`src/rtl/gate_bist_pkg.sv`:
```
// Shared types and constants for the gate-model BIST sequencer.
// Configuration macro used by the top level: BIST_ABORT_EN.
package gate_bist_pkg;

  localparam int unsigned NUM_PATTERNS_DEF = 256;
  localparam int unsigned SETTLE_DEF       = 2;
  localparam int unsigned PRPG_W_DEF       = 20;
  localparam int unsigned MISR_W_DEF       = 10;

  // Primitive-polynomial taps: PRPG uses bits 19 and 16, MISR uses bits 9 and 6.
  localparam logic [19:0] PRPG_TAPS = 20'h90000;
  localparam logic [9:0]  MISR_TAPS = 10'h240;

  typedef enum logic [2:0] {
    IDLE,
    SEED,
    WAIT,
    CAPTURE,
    DONE
  } state_e;

  function automatic logic is_run_state(state_e s);
    return (s == SEED) || (s == WAIT) || (s == CAPTURE);
  endfunction

endpackage

```
`src/rtl/bist_lfsr.sv`:
```
// Fibonacci LFSR with synchronous load, step enable and a parallel XOR input.
// With xin tied to zero it is a pattern generator; with xin driven it is a MISR.
module bist_lfsr #(
  parameter int unsigned   W    = 20,
  parameter logic [W-1:0]  TAPS = '0
) (
  input  logic         clk,
  input  logic         rst,
  input  logic         load,
  input  logic         en,
  input  logic [W-1:0] load_val,
  input  logic [W-1:0] xin,
  output logic [W-1:0] q
);

  logic         feedback;
  logic [W-1:0] q_next;

  always_comb begin
    feedback = ^(q & TAPS);
    q_next   = {q[W-2:0], feedback} ^ xin;
  end

  always_ff @(posedge clk or posedge rst) begin
    if (rst) begin
      q <= '0;
    end else if (load) begin
      q <= load_val;
    end else if (en) begin
      q <= q_next;
    end
  end

endmodule

```
`src/rtl/gate_bist_sequencer.sv`:
```
// BIST sequencer: PRPG vectors into a gate model, MISR compaction, golden compare.
// Optional abort input/aborted output enabled by defining BIST_ABORT_EN.
module gate_bist_sequencer
  import gate_bist_pkg::*;
#(
  parameter int unsigned NUM_PATTERNS = NUM_PATTERNS_DEF,
  parameter int unsigned SETTLE       = SETTLE_DEF,
  parameter int unsigned PRPG_W       = PRPG_W_DEF,
  parameter int unsigned MISR_W       = MISR_W_DEF
) (
  input  logic              clk,
  input  logic              rst,
  input  logic              start,
  input  logic [PRPG_W-1:0] seed,
  input  logic [MISR_W-1:0] golden,
  output logic [PRPG_W-1:0] dut_in,
  input  logic [MISR_W-1:0] dut_out,
  output logic              busy,
  output logic              done,
  output logic              pass,
  output logic [MISR_W-1:0] sig
`ifdef BIST_ABORT_EN
  ,
  input  logic              abort,
  output logic              aborted
`endif
);

  localparam int unsigned     CNT_W       = $clog2(NUM_PATTERNS + 1);
  localparam logic [CNT_W-1:0] CNT_LAST   = CNT_W'(NUM_PATTERNS - 1);
  localparam logic [CNT_W-1:0] CNT_ONE    = CNT_W'(1);
  localparam logic [3:0]       SETTLE_LAST = 4'(SETTLE - 1);

  state_e            state;
  logic [CNT_W-1:0]  cnt;
  logic [3:0]        wcnt;
  logic [PRPG_W-1:0] seed_nz;
  logic              lfsr_load;
  logic              lfsr_step;
  logic              run_aborted;

  // A zero seed would lock the PRPG at zero forever.
  assign seed_nz   = (seed == '0) ? PRPG_W'(1) : seed;
  assign lfsr_load = (state == SEED);
  assign lfsr_step = (state == CAPTURE);

`ifdef BIST_ABORT_EN
  assign run_aborted = aborted;
`else
  assign run_aborted = 1'b0;
`endif

  bist_lfsr #(
    .W    (PRPG_W),
    .TAPS (PRPG_TAPS)
  ) u_prpg (
    .clk      (clk),
    .rst      (rst),
    .load     (lfsr_load),
    .en       (lfsr_step),
    .load_val (seed_nz),
    .xin      ('0),
    .q        (dut_in)
  );

  bist_lfsr #(
    .W    (MISR_W),
    .TAPS (MISR_TAPS)
  ) u_misr (
    .clk      (clk),
    .rst      (rst),
    .load     (lfsr_load),
    .en       (lfsr_step),
    .load_val ('0),
    .xin      (dut_out),
    .q        (sig)
  );

  always_ff @(posedge clk or posedge rst) begin
    if (rst) begin
      state <= IDLE;
      cnt   <= '0;
      wcnt  <= '0;
      busy  <= 1'b0;
      done  <= 1'b0;
      pass  <= 1'b0;
`ifdef BIST_ABORT_EN
      aborted <= 1'b0;
`endif
    end else begin
      done <= 1'b0;
      unique case (state)
        IDLE: begin
          if (start) begin
            state <= SEED;
            busy  <= 1'b1;
          end
        end
        SEED: begin
          cnt   <= '0;
          wcnt  <= '0;
          pass  <= 1'b0;
`ifdef BIST_ABORT_EN
          aborted <= 1'b0;
`endif
          state <= WAIT;
        end
        WAIT: begin
          if (wcnt == SETTLE_LAST) begin
            wcnt  <= '0;
            state <= CAPTURE;
          end else begin
            wcnt <= wcnt + 4'd1;
          end
        end
        CAPTURE: begin
          if (cnt == CNT_LAST) begin
            state <= DONE;
            busy  <= 1'b0;
            done  <= 1'b1;
          end else begin
            cnt   <= cnt + CNT_ONE;
            state <= WAIT;
          end
        end
        DONE: begin
          pass  <= (sig == golden) && !run_aborted;
          state <= IDLE;
        end
        default: state <= IDLE;
      endcase
`ifdef BIST_ABORT_EN
      // Placed after the case so abort overrides the CAPTURE completion check.
      if (abort && is_run_state(state)) begin
        state   <= DONE;
        busy    <= 1'b0;
        done    <= 1'b1;
        aborted <= 1'b1;
      end
`endif
    end
  end

endmodule

```
`config.mk`:
```
export PLATFORM = asap7
export DESIGN_NAME = gate_bist_sequencer
export DESIGN_NICKNAME = d
export VERILOG_FILES = /design/src/rtl/gate_bist_pkg.sv /design/src/rtl/bist_lfsr.sv /design/src/rtl/gate_bist_sequencer.sv
export SDC_FILE = /design/constraint.sdc
export NUM_CORES = 1
export LEC_CHECK = 0
export ABC_AREA = 1
export BUFFER_PORTS_ARGS = -buffer_cell BUFx2_ASAP7_75t_R
export CORE_MARGIN = 1
export CORE_UTILIZATION = 51
export CORNER = BC
export CTS_BUF_LIST = BUFx4_ASAP7_75t_R
export CTS_CLUSTER_DIAMETER = 15
export DETAILED_ROUTE_END_ITERATION = 10
export PLACE_DENSITY = 0.8
export SETUP_SLACK_MARGIN = 15.0
export SLEW_MARGIN = 0
export SYNTH_ARGS = -nofsm -noshare
export SYNTH_HDL_FRONTEND = slang
export SYNTH_SLANG_ARGS = --single-unit
```
`constraint.sdc`:
```
# times in ps, capacitances in fF
create_clock -name clk -period 170 [get_ports clk]
set_input_delay 25.5 -clock clk [delete_from_list [all_inputs] [get_ports clk]]
set_output_delay 25.5 -clock clk [all_outputs]
set_load 1 [all_outputs]
```
Word level (Yosys, flattened, before mapping) --
Index checks and enable logic that the tools add are counted.
Cells by class: $add $sub $neg 2, $mul 0, divide/modulo/power cells 0, magnitude comparators 0, eq/ne operators 11, shift-type cells 0, mux-type cells 19, bitwise logic cells 1, reduce and logical (&&, ||, !) cells 11
Operators with widths (count):
- 20-bit 2-to-1 mux | 3
- 20-bit zero test | 1
- 10-bit 2-to-1 mux | 2
- 20-bit XOR reduction | 1
- 9-bit one-hot mux with 2 select lines | 1
- 3-bit one-hot mux with 4 select lines | 1
- 10-bit == test | 1
- 10-bit XOR reduction | 1
- 10-bit XOR | 1
- 9-bit by 1-bit adder with 9-bit output, second input constant | 1
- 9-bit by 8-bit == test with 1-bit output, second input constant | 1
- 3-bit 2-to-1 mux | 3
- 9-bit 2-to-1 mux | 1
- 4-bit one-hot mux with 2 select lines | 1
- 2-bit nonzero test | 4
- 3-bit by 2-bit == test with 1-bit output, second input constant | 2
- 2-bit != test, second input constant | 3
- 4-bit by 1-bit adder with 4-bit output, second input constant | 1
- 4-bit by 1-bit == test with 1-bit output, second input constant | 1
- 1-bit 2-to-1 mux | 4
- 4-bit 2-to-1 mux | 1
- 1-bit one-hot mux with 2 select lines | 2
- 2-bit AND reduction | 2
- 3-bit by 1-bit == test with 1-bit output, second input constant | 1
- 4 further kinds | 4
Word-level totals: flip-flop bits (word level) 49, bits in latches 0, memory bits (writable) 0, memory bits (read-only) 0, input port bits 43, output and inout port bits 33, word-level logic and storage cells 52, memories 0

Depth between registers and ports, before layout --
Gate-level depths: netlist of run 1.
depth after elaboration 4, mapped depth 8, mapped depth without buffers 7

Hierarchy --
A second synthesis of run 1 with hierarchy kept.
Unflattened totals: cell total of the unflattened synthesis 317, area total of the unflattened synthesis 46.671 sq um
Modules (own cells, without submodules):
- gate_bist_sequencer | times used 1, cells each 142, area an instance 18.735 sq um
- bist_lfsr (u_prpg) | times used 1, cells each 114, area an instance 18.546 sq um
- bist_lfsr (u_misr) | times used 1, cells each 61, area an instance 9.390 sq um

Worst setup path before layout of run 1 --
No wires, ideal clock.
path type flip-flop to flip-flop, from register cnt[1], to register busy, arrival time 150.3 ps, slack 4.9 ps, cell stages (with the launch flop) 8, buffers on the path 0, cell sequence DFFASRHQNx1 NOR2x2 NAND2x2 NOR2x2 NAND3x2 INVx1 NAND2x1 AO21x1
On the way: longest elaborated chain between the ends 3
Ends and longest elaborated chain:
- start: declaration | RTL line gate_bist_sequencer.sv:35 | logic [CNT_W-1:0] cnt;
- start signal: assignment | RTL line gate_bist_sequencer.sv:122 | cnt <= cnt + CNT_ONE;
- 9-bit by 8-bit == test with 1-bit output | RTL line gate_bist_sequencer.sv:117 | if (cnt == CNT_LAST) begin
- 2-bit by 1-bit != test with 1-bit output (no line)
- 3-bit AND reduction (no line)
- end signal: assignment | RTL line gate_bist_sequencer.sv:84 | busy <= 1'b0;
- end signal: assignment | RTL line gate_bist_sequencer.sv:96 | busy <= 1'b1;
- end signal: assignment | RTL line gate_bist_sequencer.sv:119 | busy <= 1'b0;
- end: declaration | RTL line gate_bist_sequencer.sv:18 | output logic busy,
Every way passes these cells. A chain may end at the register's enable or synchronous reset.

Worst setup path in the final report of run 1 --
from register cnt[0], to register cnt[3]
On the way: longest elaborated chain between the ends 3, elaborated cells between the ends (all ways) 6, those cells by class 1 x add/sub; 2 x eq/ne; 2 x mux; 1 x reduce/logical
Ends and longest elaborated chain (RTL line):
- 9-bit by 1-bit adder with 9-bit output or 9-bit by 8-bit == test with 1-bit output (tied branches) | gate_bist_sequencer.sv:122, gate_bist_sequencer.sv:117
- 9-bit 2-to-1 mux or 2-bit != test (tied branches)
- 9-bit one-hot mux with 2 select lines or 2-bit AND reduction (tied branches)
Several ways; a longest one is shown, not always the timed one. The select of a mux whose other input is x is not followed.

==> results.toml, run 1 <==
[cells_and_area]
layoutNonFillerInstCount = 512
seqCellArea_um2 = 18.6
nets = 490
num_antenna_cells = 0
multiInputGateArea_um2 = 18.5
syn_to_final_growth_pct = 35.7
drive_gt1_share_pct = 40.2
nFillCells = 385

[global_route]
grtUsageTotal_pct = 8.56
overflow = 0
grt_max_degree = 50
grt_pass1_vias = 2880
grt_pass1_wl_um = 1340

[synthesis]
synthXorXnorAreaFrac_pct = 9.16
yosysTopAreaCellShare_pct = 46.1
synthCells = 273
synth_seq_area_share_pct = 46.1
yosysWarnings = 1
yosysTopAreaCell = "DFFASRHQNx1"
ys_seq_elements = 49
synth_comb_area_leader = "simple AND/OR/NAND/NOR gates"
syn-cell-area_um2 = 40.3
synth_area_leaders = "DFFASRHQNx1 (46%), NOR2x1 (7.0%), AO221x1 (6.9%)"
synth_fa_ha_area_share_pct = 0
synthArstFlopShare_pct = 100
synth-compound-area-share_pct = 16.5
synth-simple-area-share_pct = 19.7
yosysUniqueCellTypes = 31
syn_area_per_cell_um2 = 0.148
synth_ff_type = "DFFASRHQNx1"

[timing]
timing.fmax_ghz = 6.21
skew_ps = 3.42
rsz0062_at_grt = "yes"
setup-tns-final_ps = 0
worstMarginPinSlew_ps = 76.6
holdWs_ps = 7.08
slew_violations = 0
period_share_pct = 94.7
hold_viol_final = 0
setup_viol = 0
relSlewSlack_pct = 76.1
fin_crit_ps = 161

[critical_path]
start_kind = "flip-flop"
arrival_ps = 190
crit_required_ps = 200
worst-path-max-fanout = 5
endpoint_kind = "flip-flop"
crit_type = "flip-flop to flip-flop"

[clock_tree]
htree_levels = 2
clk_pin_slew_ps = 21
cts_tree = "built"
numClockSinks = 49
cts_buffer_depth = 2
clkLatencyLatePin_ps = 44
numCtsBuffers = 5
root_buffer = "BUFx4"

[place]
detailed_place_hpwl_um = 614
place_congestion = 0.557
dp.cells = 465
portBuffers = 75

[floorplanning]
die_y_um = 10.9
design.core.area_um2 = 76.5
io_pins = 76
rows = 32
die_area_um2 = 118
die_x_um = 10.9
start_util_pct = 52.6

[detailed_routing]
via_per_inst = 6.11
ant_nets = 0
post-route-drc-count = 0
drt_iter0_drc = 74
drt-wirelength-per-cell_um = 1.64
routed-wl-m4_um = 93
first_pass_iters = 4
wl_um = 842
wl_m3_um = 408
wl_m2_um = 311
vias = 3129

[hold_path]
hp-class = "primary input to flip-flop"

[flow_run]
max_cap_violations = 0

[pwr]
internal_power_w = 0.00132
powerDensity_mw_per_mm2 = 39600
p_sw_share_pct = 39.1
ir_drop_mv = 7.59
seqPwrFrac_pct = 33.4
leakage_nw = 26.6
switchingPower_w = 0.000846
power.share.clock_pct = 10.3
combPwrFrac_pct = 56.3

[status]
status = "finished, final reports clean"
[final cells by class]
cell class,instances,area share [%]
Sequential cell,49,34.0
Multi-Input combinational cell,156,33.9
Timing Repair Buffer,130,18.9
Inverter,56,4.59
Tie cell,49,3.92
Tap cell,64,3.42
Clock buffer,5,0.934
Clock inverter,3,0.400
[worst paths after layout]
check	startpoint	cells after the start	to	slack [ps]
min	seed[0]	4	u_prpg.q[0]$_DFFE_PP0P_	7
min reg2reg	wcnt[3]$_DFFE_PP0P_	1	wcnt[3]$_DFFE_PP0P_	38
min in group asynchronous	rst	4	u_misr.q[4]$_DFFE_PP0P_	12
max	cnt[0]$_DFFE_PP0P_	7	cnt[3]$_DFFE_PP0P_	9
max reg2reg	cnt[0]$_DFFE_PP0P_	7	cnt[3]$_DFFE_PP0P_	9
max in group asynchronous	rst	4	cnt[7]$_DFFE_PP0P_	133
[worst max-delay path: stages (launching register included)]
cell         delay (ps)
DFFASRHQNx1          52
NOR2x2               14
NAND2x2               9
NOR2x2               12
NAND3x2              10
OAI21x1              25
INVx2                14
OAI21x1              10
[placed cells by master, fill, tap and decap left out, types with 4 or more instances in the layout]
cell type,count
BUFx2,97
INVx1,52
DFFASRHQNx1,49
TIEHIx1,49
NOR2x1,32
BUFx3,28
NAND2x1,19
AO221x1,19
XNOR2x2,12
XOR2x2,11
AO22x1,10
OR4x1,9
OAI21x1,7
INVx2,5
BUFx4,5
OA21x2,4
AOI21x1,4
AO21x1,4
[state kept, by name, indices dropped and copies added (netlist names)]
signal    cells
u_misr.q     10
pass          1
state         3
done          1
u_prpg.q     20
cnt           9
wcnt          4
busy          1
[cell usage after synthesis (6+ instances only)]
cell type and count:
AND3x1 6, AO221x1 19, AO22x1 10, BUFx2 7, DFFASRHQNx1 49, INVx1 54
NAND2x1 19, NOR2x1 32, OAI21x1 7, OR4x1 9, XNOR2x2 12, XOR2x2 11
[layer usage]
| layer | GRT usage, % | vias up | share of wire, % |
|---|---|---|---|
| M7 | 0 | - | 0 |
| M6 | 0 | 0 | 0 |
| M5 | 2.36 | 0 | 3.4 |
| M4 | 2.81 | 35 | 11 |
| M3 | 17.0 | 239 | 48 |
| M2 | 19.7 | 1667 | 37 |
| M1 | - | 1188 | - |
[power by group through the flow]
stage	Combinational [W]	Clock (W)	Sequential [W]
floorplan	0.000849	0	0.000729
global placement	0.00109	0	0.000741
CTS	0.00114	0.000226	0.000731
detailed placement	0.00110	0	0.000745
finish	0.00122	0.000223	0.000724
global route	0.00127	0.000239	0.000734
[metrics by stage]
step	setup slack (ps)	area [µm²]	total power (W)	util, %
after global placement	8.20	50.4	0.00183	65.8
after global routing	2.95	54.6	0.00224	71.4
after floorplan	6.12	42.4	0.00158	-
final	9.08	54.6	0.00217	71.4
after detailed placement	5.69	50.4	0.00184	65.8
after CTS	7.08	53.5	0.00210	69.9
[cells by family (layout without fill, tap and decap cells)]
logic type	Yosys count	after routing
DFF	49	49
buffers and inverters	67	194
other	1	49
xor gates and xnor gates	23	23
AOI/OAI and AO/OA	52	52
and+or+nand+nor	81	81
[repair_timing]
item	4_1_cts	5_1_grt
setup endpoints to repair	41	47
resized for setup	5	5
hold buffers	20	2
hold endpoints to repair	20	3
setup buffers	9	8
pin swaps	7	3
No activity file was read; power rests on OpenSTA's default activity.
==> inputs of run 2 (changes only) <==
- CELL_PAD_IN_SITES_DETAIL_PLACEMENT: default -> 1
- CELL_PAD_IN_SITES_GLOBAL_PLACEMENT: default -> 1
- CORE_UTILIZATION: 51 -> 40
- PLACE_DENSITY: 0.8 -> default
- PLACE_DENSITY_LB_ADDON: default -> 0.1
==> results.toml, run 2 (synthesis gave the netlist of run 1 again) <==
[status]
status = "finished, final reports clean"

[timing]
skew_ps = 2.29
hold_viol_final = 0
rsz0062_at_grt = "yes"
holdWs_ps = 0.943
worstMarginPinSlew_ps = 78.4
timing.fmax_ghz = 6.23
relSlewSlack_pct = 75.5
slew_violations = 0
fin_ws_ps = 9.54
fin_crit_ps = 160
period_share_pct = 94.4
setup_viol = 0

[cells_and_area]
top_regs = "u_prpg.q (20), u_misr.q (10), cnt (9)"
nets = 490
layout_commonest_cell = "BUFx2"
largest-register = "u_prpg.q"
layoutNonFillerInstCount = 519
largest_reg_flops = 20
layout_common_cells = "BUFx2 (95), INVx1 (52), DFFASRHQNx1 (49), TIEHIx1 (49), NOR2x1 (32)"
seqCellArea_um2 = 18.6
multiInputGateArea_um2 = 18.5
nFillCells = 737
drive_gt1_share_pct = 40.0
syn_to_final_growth_pct = 36.0
post-route-util_pct = 56.4
num_antenna_cells = 0

[detailed_routing]
ant_nets = 0
first_pass_iters = 5
post-route-drc-count = 0
via_per_inst = 5.94
drt_iter0_drc = 99
wl_um = 911
vias = 3082
drt-wirelength-per-cell_um = 1.76

[clock_tree]
clk_pin_slew_ps = 19
numClockSinks = 49
root_buffer = "BUFx4"
htree_levels = 2
cts_tree = "built"
clkLatencyLatePin_ps = 43
cts_buffer_depth = 2
numCtsBuffers = 5

[critical_path]
arrival_ps = 192
start_kind = "flip-flop"
crit_required_ps = 202
crit_type = "flip-flop to flip-flop"
endpoint_kind = "flip-flop"
worst-path-max-fanout = 5

[floorplanning]
start_util_pct = 41.5
design.core.area_um2 = 97.1
rows = 36
die_area_um2 = 145
die_x_um = 12.0
die_y_um = 12.0
io_pins = 76

[pwr]
ir_drop_mv = 9.09
leakage_nw = 26.6
fin_total_pwr_w = 0.00215
powerDensity_mw_per_mm2 = 39300

[global_route]
grt_max_degree = 24
grt_pass1_vias = 3064
grtUsageTotal_pct = 7.89
overflow = 0
grt_pass1_wl_um = 1500

[place]
dp.cells = 476
detailed_place_hpwl_um = 704
dp_slack_ps = -5.47
portBuffers = 75
place_congestion = 0.516

[flow_run]
max_cap_violations = 0

[hold_path]
hp-class = "primary input to flip-flop"
[run 2: report_power, final]
group	leakage, nW	internal, W	total, W	switching [W]
combinational	20.7	0.000642	0.00121	0.000571
clock	0.489	0.0000869	0.000220	0.000133
sequential	5.36	0.000592	0.000721	0.000129
total	26.6	0.00132	0.00215	0.000833
[run 2: final timing paths]
kind                                startpoint                      end  slack [ps]  cells after the start
hold / removal                         seed[2]  u_prpg.q[2]$_DFFE_PP0P_         0.9                      2
setup / recovery            cnt[0]$_DFFE_PP0P_       cnt[3]$_DFFE_PP0P_          10                      7
min in group asynchronous                  rst         pass$_DFFE_PP0P_           8                      3
hold reg to reg            wcnt[3]$_DFFE_PP0P_      wcnt[3]$_DFFE_PP0P_          39                      1
setup reg to reg            cnt[0]$_DFFE_PP0P_       cnt[3]$_DFFE_PP0P_          10                      7
max in group asynchronous                  rst      wcnt[1]$_DFFE_PP0P_         108                      4
[run 2: layout make-up]
type	instances	area share (%)
sequential	49	33.9
tie	49	3.91
tap	72	3.83
multi-input combinational	156	33.8
inverter	56	4.58
clock inverter	1	0.107
clock buffer	6	1.12
timing repair buffer	130	18.7
[run 2: through the flow]
step	setup TNS, ps	area [µm²]
floorplan	0	42.4
global placement	-8.97	50.8
detailed placement	-22.7	50.8
CTS	0	53.5
global route	0	54.7
finish	0	54.7
[run 2: repair_timing]
action / in CTS / in global routing
setup buffers: 6 / 10
gates cloned: 0 / 0
setup endpoints to repair: 41 / 34
pin swaps: 7 / 2
hold buffers: 18 / 2
hold endpoints to repair: 26 / 2
gates resized for setup: 7 / 5
[run 2: critical path, cell delays in order (launching register included)]
cell and delay [ps]:
DFFASRHQNx1 52, NOR2x2 14, NAND2x2 9, NOR2x2 12
NAND3x2 10, OAI21x1 24, INVx2 14, OAI21x1 11
[run 2: metal layers]
metal / GRT usage, % / wire (µm) / vias to the layer above
M1: - / - / 1187
M2: 18.3 / 376 / 1696
M3: 15.6 / 423 / 165
M4: 2.31 / 75 / 34
M5: 2.36 / 36 / 0
M6: 0 / 0 / 0
M7: 0 / 0 / -
==> inputs of run 3 (changes only) <==
- CORE_UTILIZATION: 40 -> 37
- SETUP_SLACK_MARGIN: 15.0 -> 40.0
==> results.toml, run 3 (synthesis gave the netlist of run 1 again) <==
[critical_path]
start_kind = "flip-flop"
crit_type = "flip-flop to flip-flop"
reg2reg_slack_ps = 8
arrival_ps = 192
worst-path-max-fanout = 8
cp_top_family = "buffers and inverters"
critical-path-slowest-cell = "DFFASRHQNx1"
endpoint_kind = "flip-flop"
crit_required_ps = 200
slowest_delay_ps = 45
cp_common_cell = "BUFx6f"
cp_num_buf_inv = 4
cp_cell_sequence = "INVx1, BUFx3, AND3x4, BUFx6f, BUFx6f, AO221x1"

[cells_and_area]
nets = 549
num_antenna_cells = 0
syn_to_final_growth_pct = 54.1
largest-register = "u_prpg.q"
layoutNonFillerInstCount = 581
drive_gt1_share_pct = 50.1
largest_reg_flops = 20
layout_common_cells = "BUFx3 (104), BUFx2 (62), DFFASRHQNx1 (49), TIEHIx1 (49), INVx1 (48)"
layout_commonest_cell = "BUFx3"
top_regs = "u_prpg.q (20), u_misr.q (10), cnt (9)"
stdcell_area_um2 = 62.1

[timing]
holdWs_ps = -1.04
fin_ws_ps = 8.13
fin_crit_ps = 162
relSlewSlack_pct = 73.8
hold_viol_final = 7
slew_violations = 0
worstMarginPinSlew_ps = 84.0
setup_viol = 0
setup-tns-final_ps = 0
skew_ps = 2.56
timing.fmax_ghz = 6.18
period_share_pct = 95.2
rsz0062_at_grt = "yes"

[place]
portBuffers = 75
dp_slack_ps = 9.59
place_congestion = 0.526
detailed_place_hpwl_um = 681
dp.cells = 481
place_area_um2 = 51.2

[detailed_routing]
wl_m3_um = 540
vias = 3348
wl_um = 1040
first_pass_iters = 4
ant_nets = 0
wl_m2_um = 387
routed-wl-m4_um = 81
drt_iter0_drc = 70
via_per_inst = 5.76
drt-wirelength-per-cell_um = 1.79
post-route-drc-count = 0

[global_route]
grtUsageTotal_pct = 8.14
overflow = 0
grt_pass1_vias = 3415
grt_max_degree = 50
grt_pass1_wl_um = 1610

[status]
status = "complete, but fails checks"
violations = "hold timing"

[pwr]
powerDensity_mw_per_mm2 = 43600
leakage_nw = 34.3
ir_drop_mv = 13.8

[hold_path]
hp-class = "primary input to async pin"

[flow_run]
max_cap_violations = 0

[clock_tree]
clk_pin_slew_ps = 21
cts_buffer_depth = 2
numCtsBuffers = 5
cts_tree = "built"
htree_levels = 2
clkLatencyLatePin_ps = 43
numClockSinks = 49
root_buffer = "BUFx4"

[floorplanning]
io_pins = 76
die_y_um = 12.4
design.core.area_um2 = 106
die_area_um2 = 155
start_util_pct = 37.9
rows = 38
die_x_um = 12.4
run 3: what timing repair did:
action                     4_1_cts  5_1_grt
pin swaps                       12       13
hold endpoints to repair        19        1
hold buffers                    19        1
setup buffers                   51       17
setup endpoints to repair       82       82
gates resized for setup         69       18
cloned                           5        1
run 3: metrics by stage:
stage	power, W	utilization (%)
after floorplan	0.00163	-
after global placement	0.00188	48.1
after detailed placement	0.00188	48.1
after CTS	0.00255	56.4
after global routing	0.00281	58.3
final	0.00270	58.3
run 3: area by class of cell:
cell class / instances / area [µm²]
Clock buffer: 5 / 0.510
Tap cell: 76 / 2.22
Clock inverter: 1 / 0.0583
Timing Repair Buffer: 189 / 17.1
Sequential cell: 49 / 18.6
Fill cell: 824 / 44.3
Multi-Input combinational cell: 156 / 18.9
Inverter: 56 / 2.58
Tie cell: 49 / 2.14
run 3: worst paths after layout:
check	end	cells past startpoint	startpoint
worst max-delay path	u_prpg.q[5]$_DFFE_PP0P_	6	state[0]$_DFFE_PP0P_
worst min-delay path	cnt[2]$_DFFE_PP0P_	3	rst
worst max register to register	u_prpg.q[5]$_DFFE_PP0P_	6	state[0]$_DFFE_PP0P_
worst min register to register	wcnt[3]$_DFFE_PP0P_	1	wcnt[3]$_DFFE_PP0P_
max in group asynchronous	state[1]$_DFFE_PP0P_	3	rst
min in group clk	state[0]$_DFFE_PP0P_	2	start
run 3: worst register-to-register path, stage by stage, from the launching register on:
cell and delay, ps:
DFFASRHQNx1 45, INVx1 12, BUFx3 14, AND3x4 28, BUFx6f 18, BUFx6f 13
AO221x1 18
run 3: layer usage:
metal	GRT usage (%)	vias up	share of wire, %
M1	-	1304	-
M2	17.1	1847	37
M3	18.0	158	52
M4	2.50	39	7.8
M5	1.80	0	2.9
M6	0	0	0
M7	0	-	0
run 3: power by group:
part | switching, W | leakage [nW] | internal [W] | total [W]
combinational | 0.000732 | 28.6 | 0.00107 | 0.00180
sequential | 0.000102 | 5.36 | 0.000592 | 0.000694
clock | 0.000133 | 0.413 | 0.0000733 | 0.000206
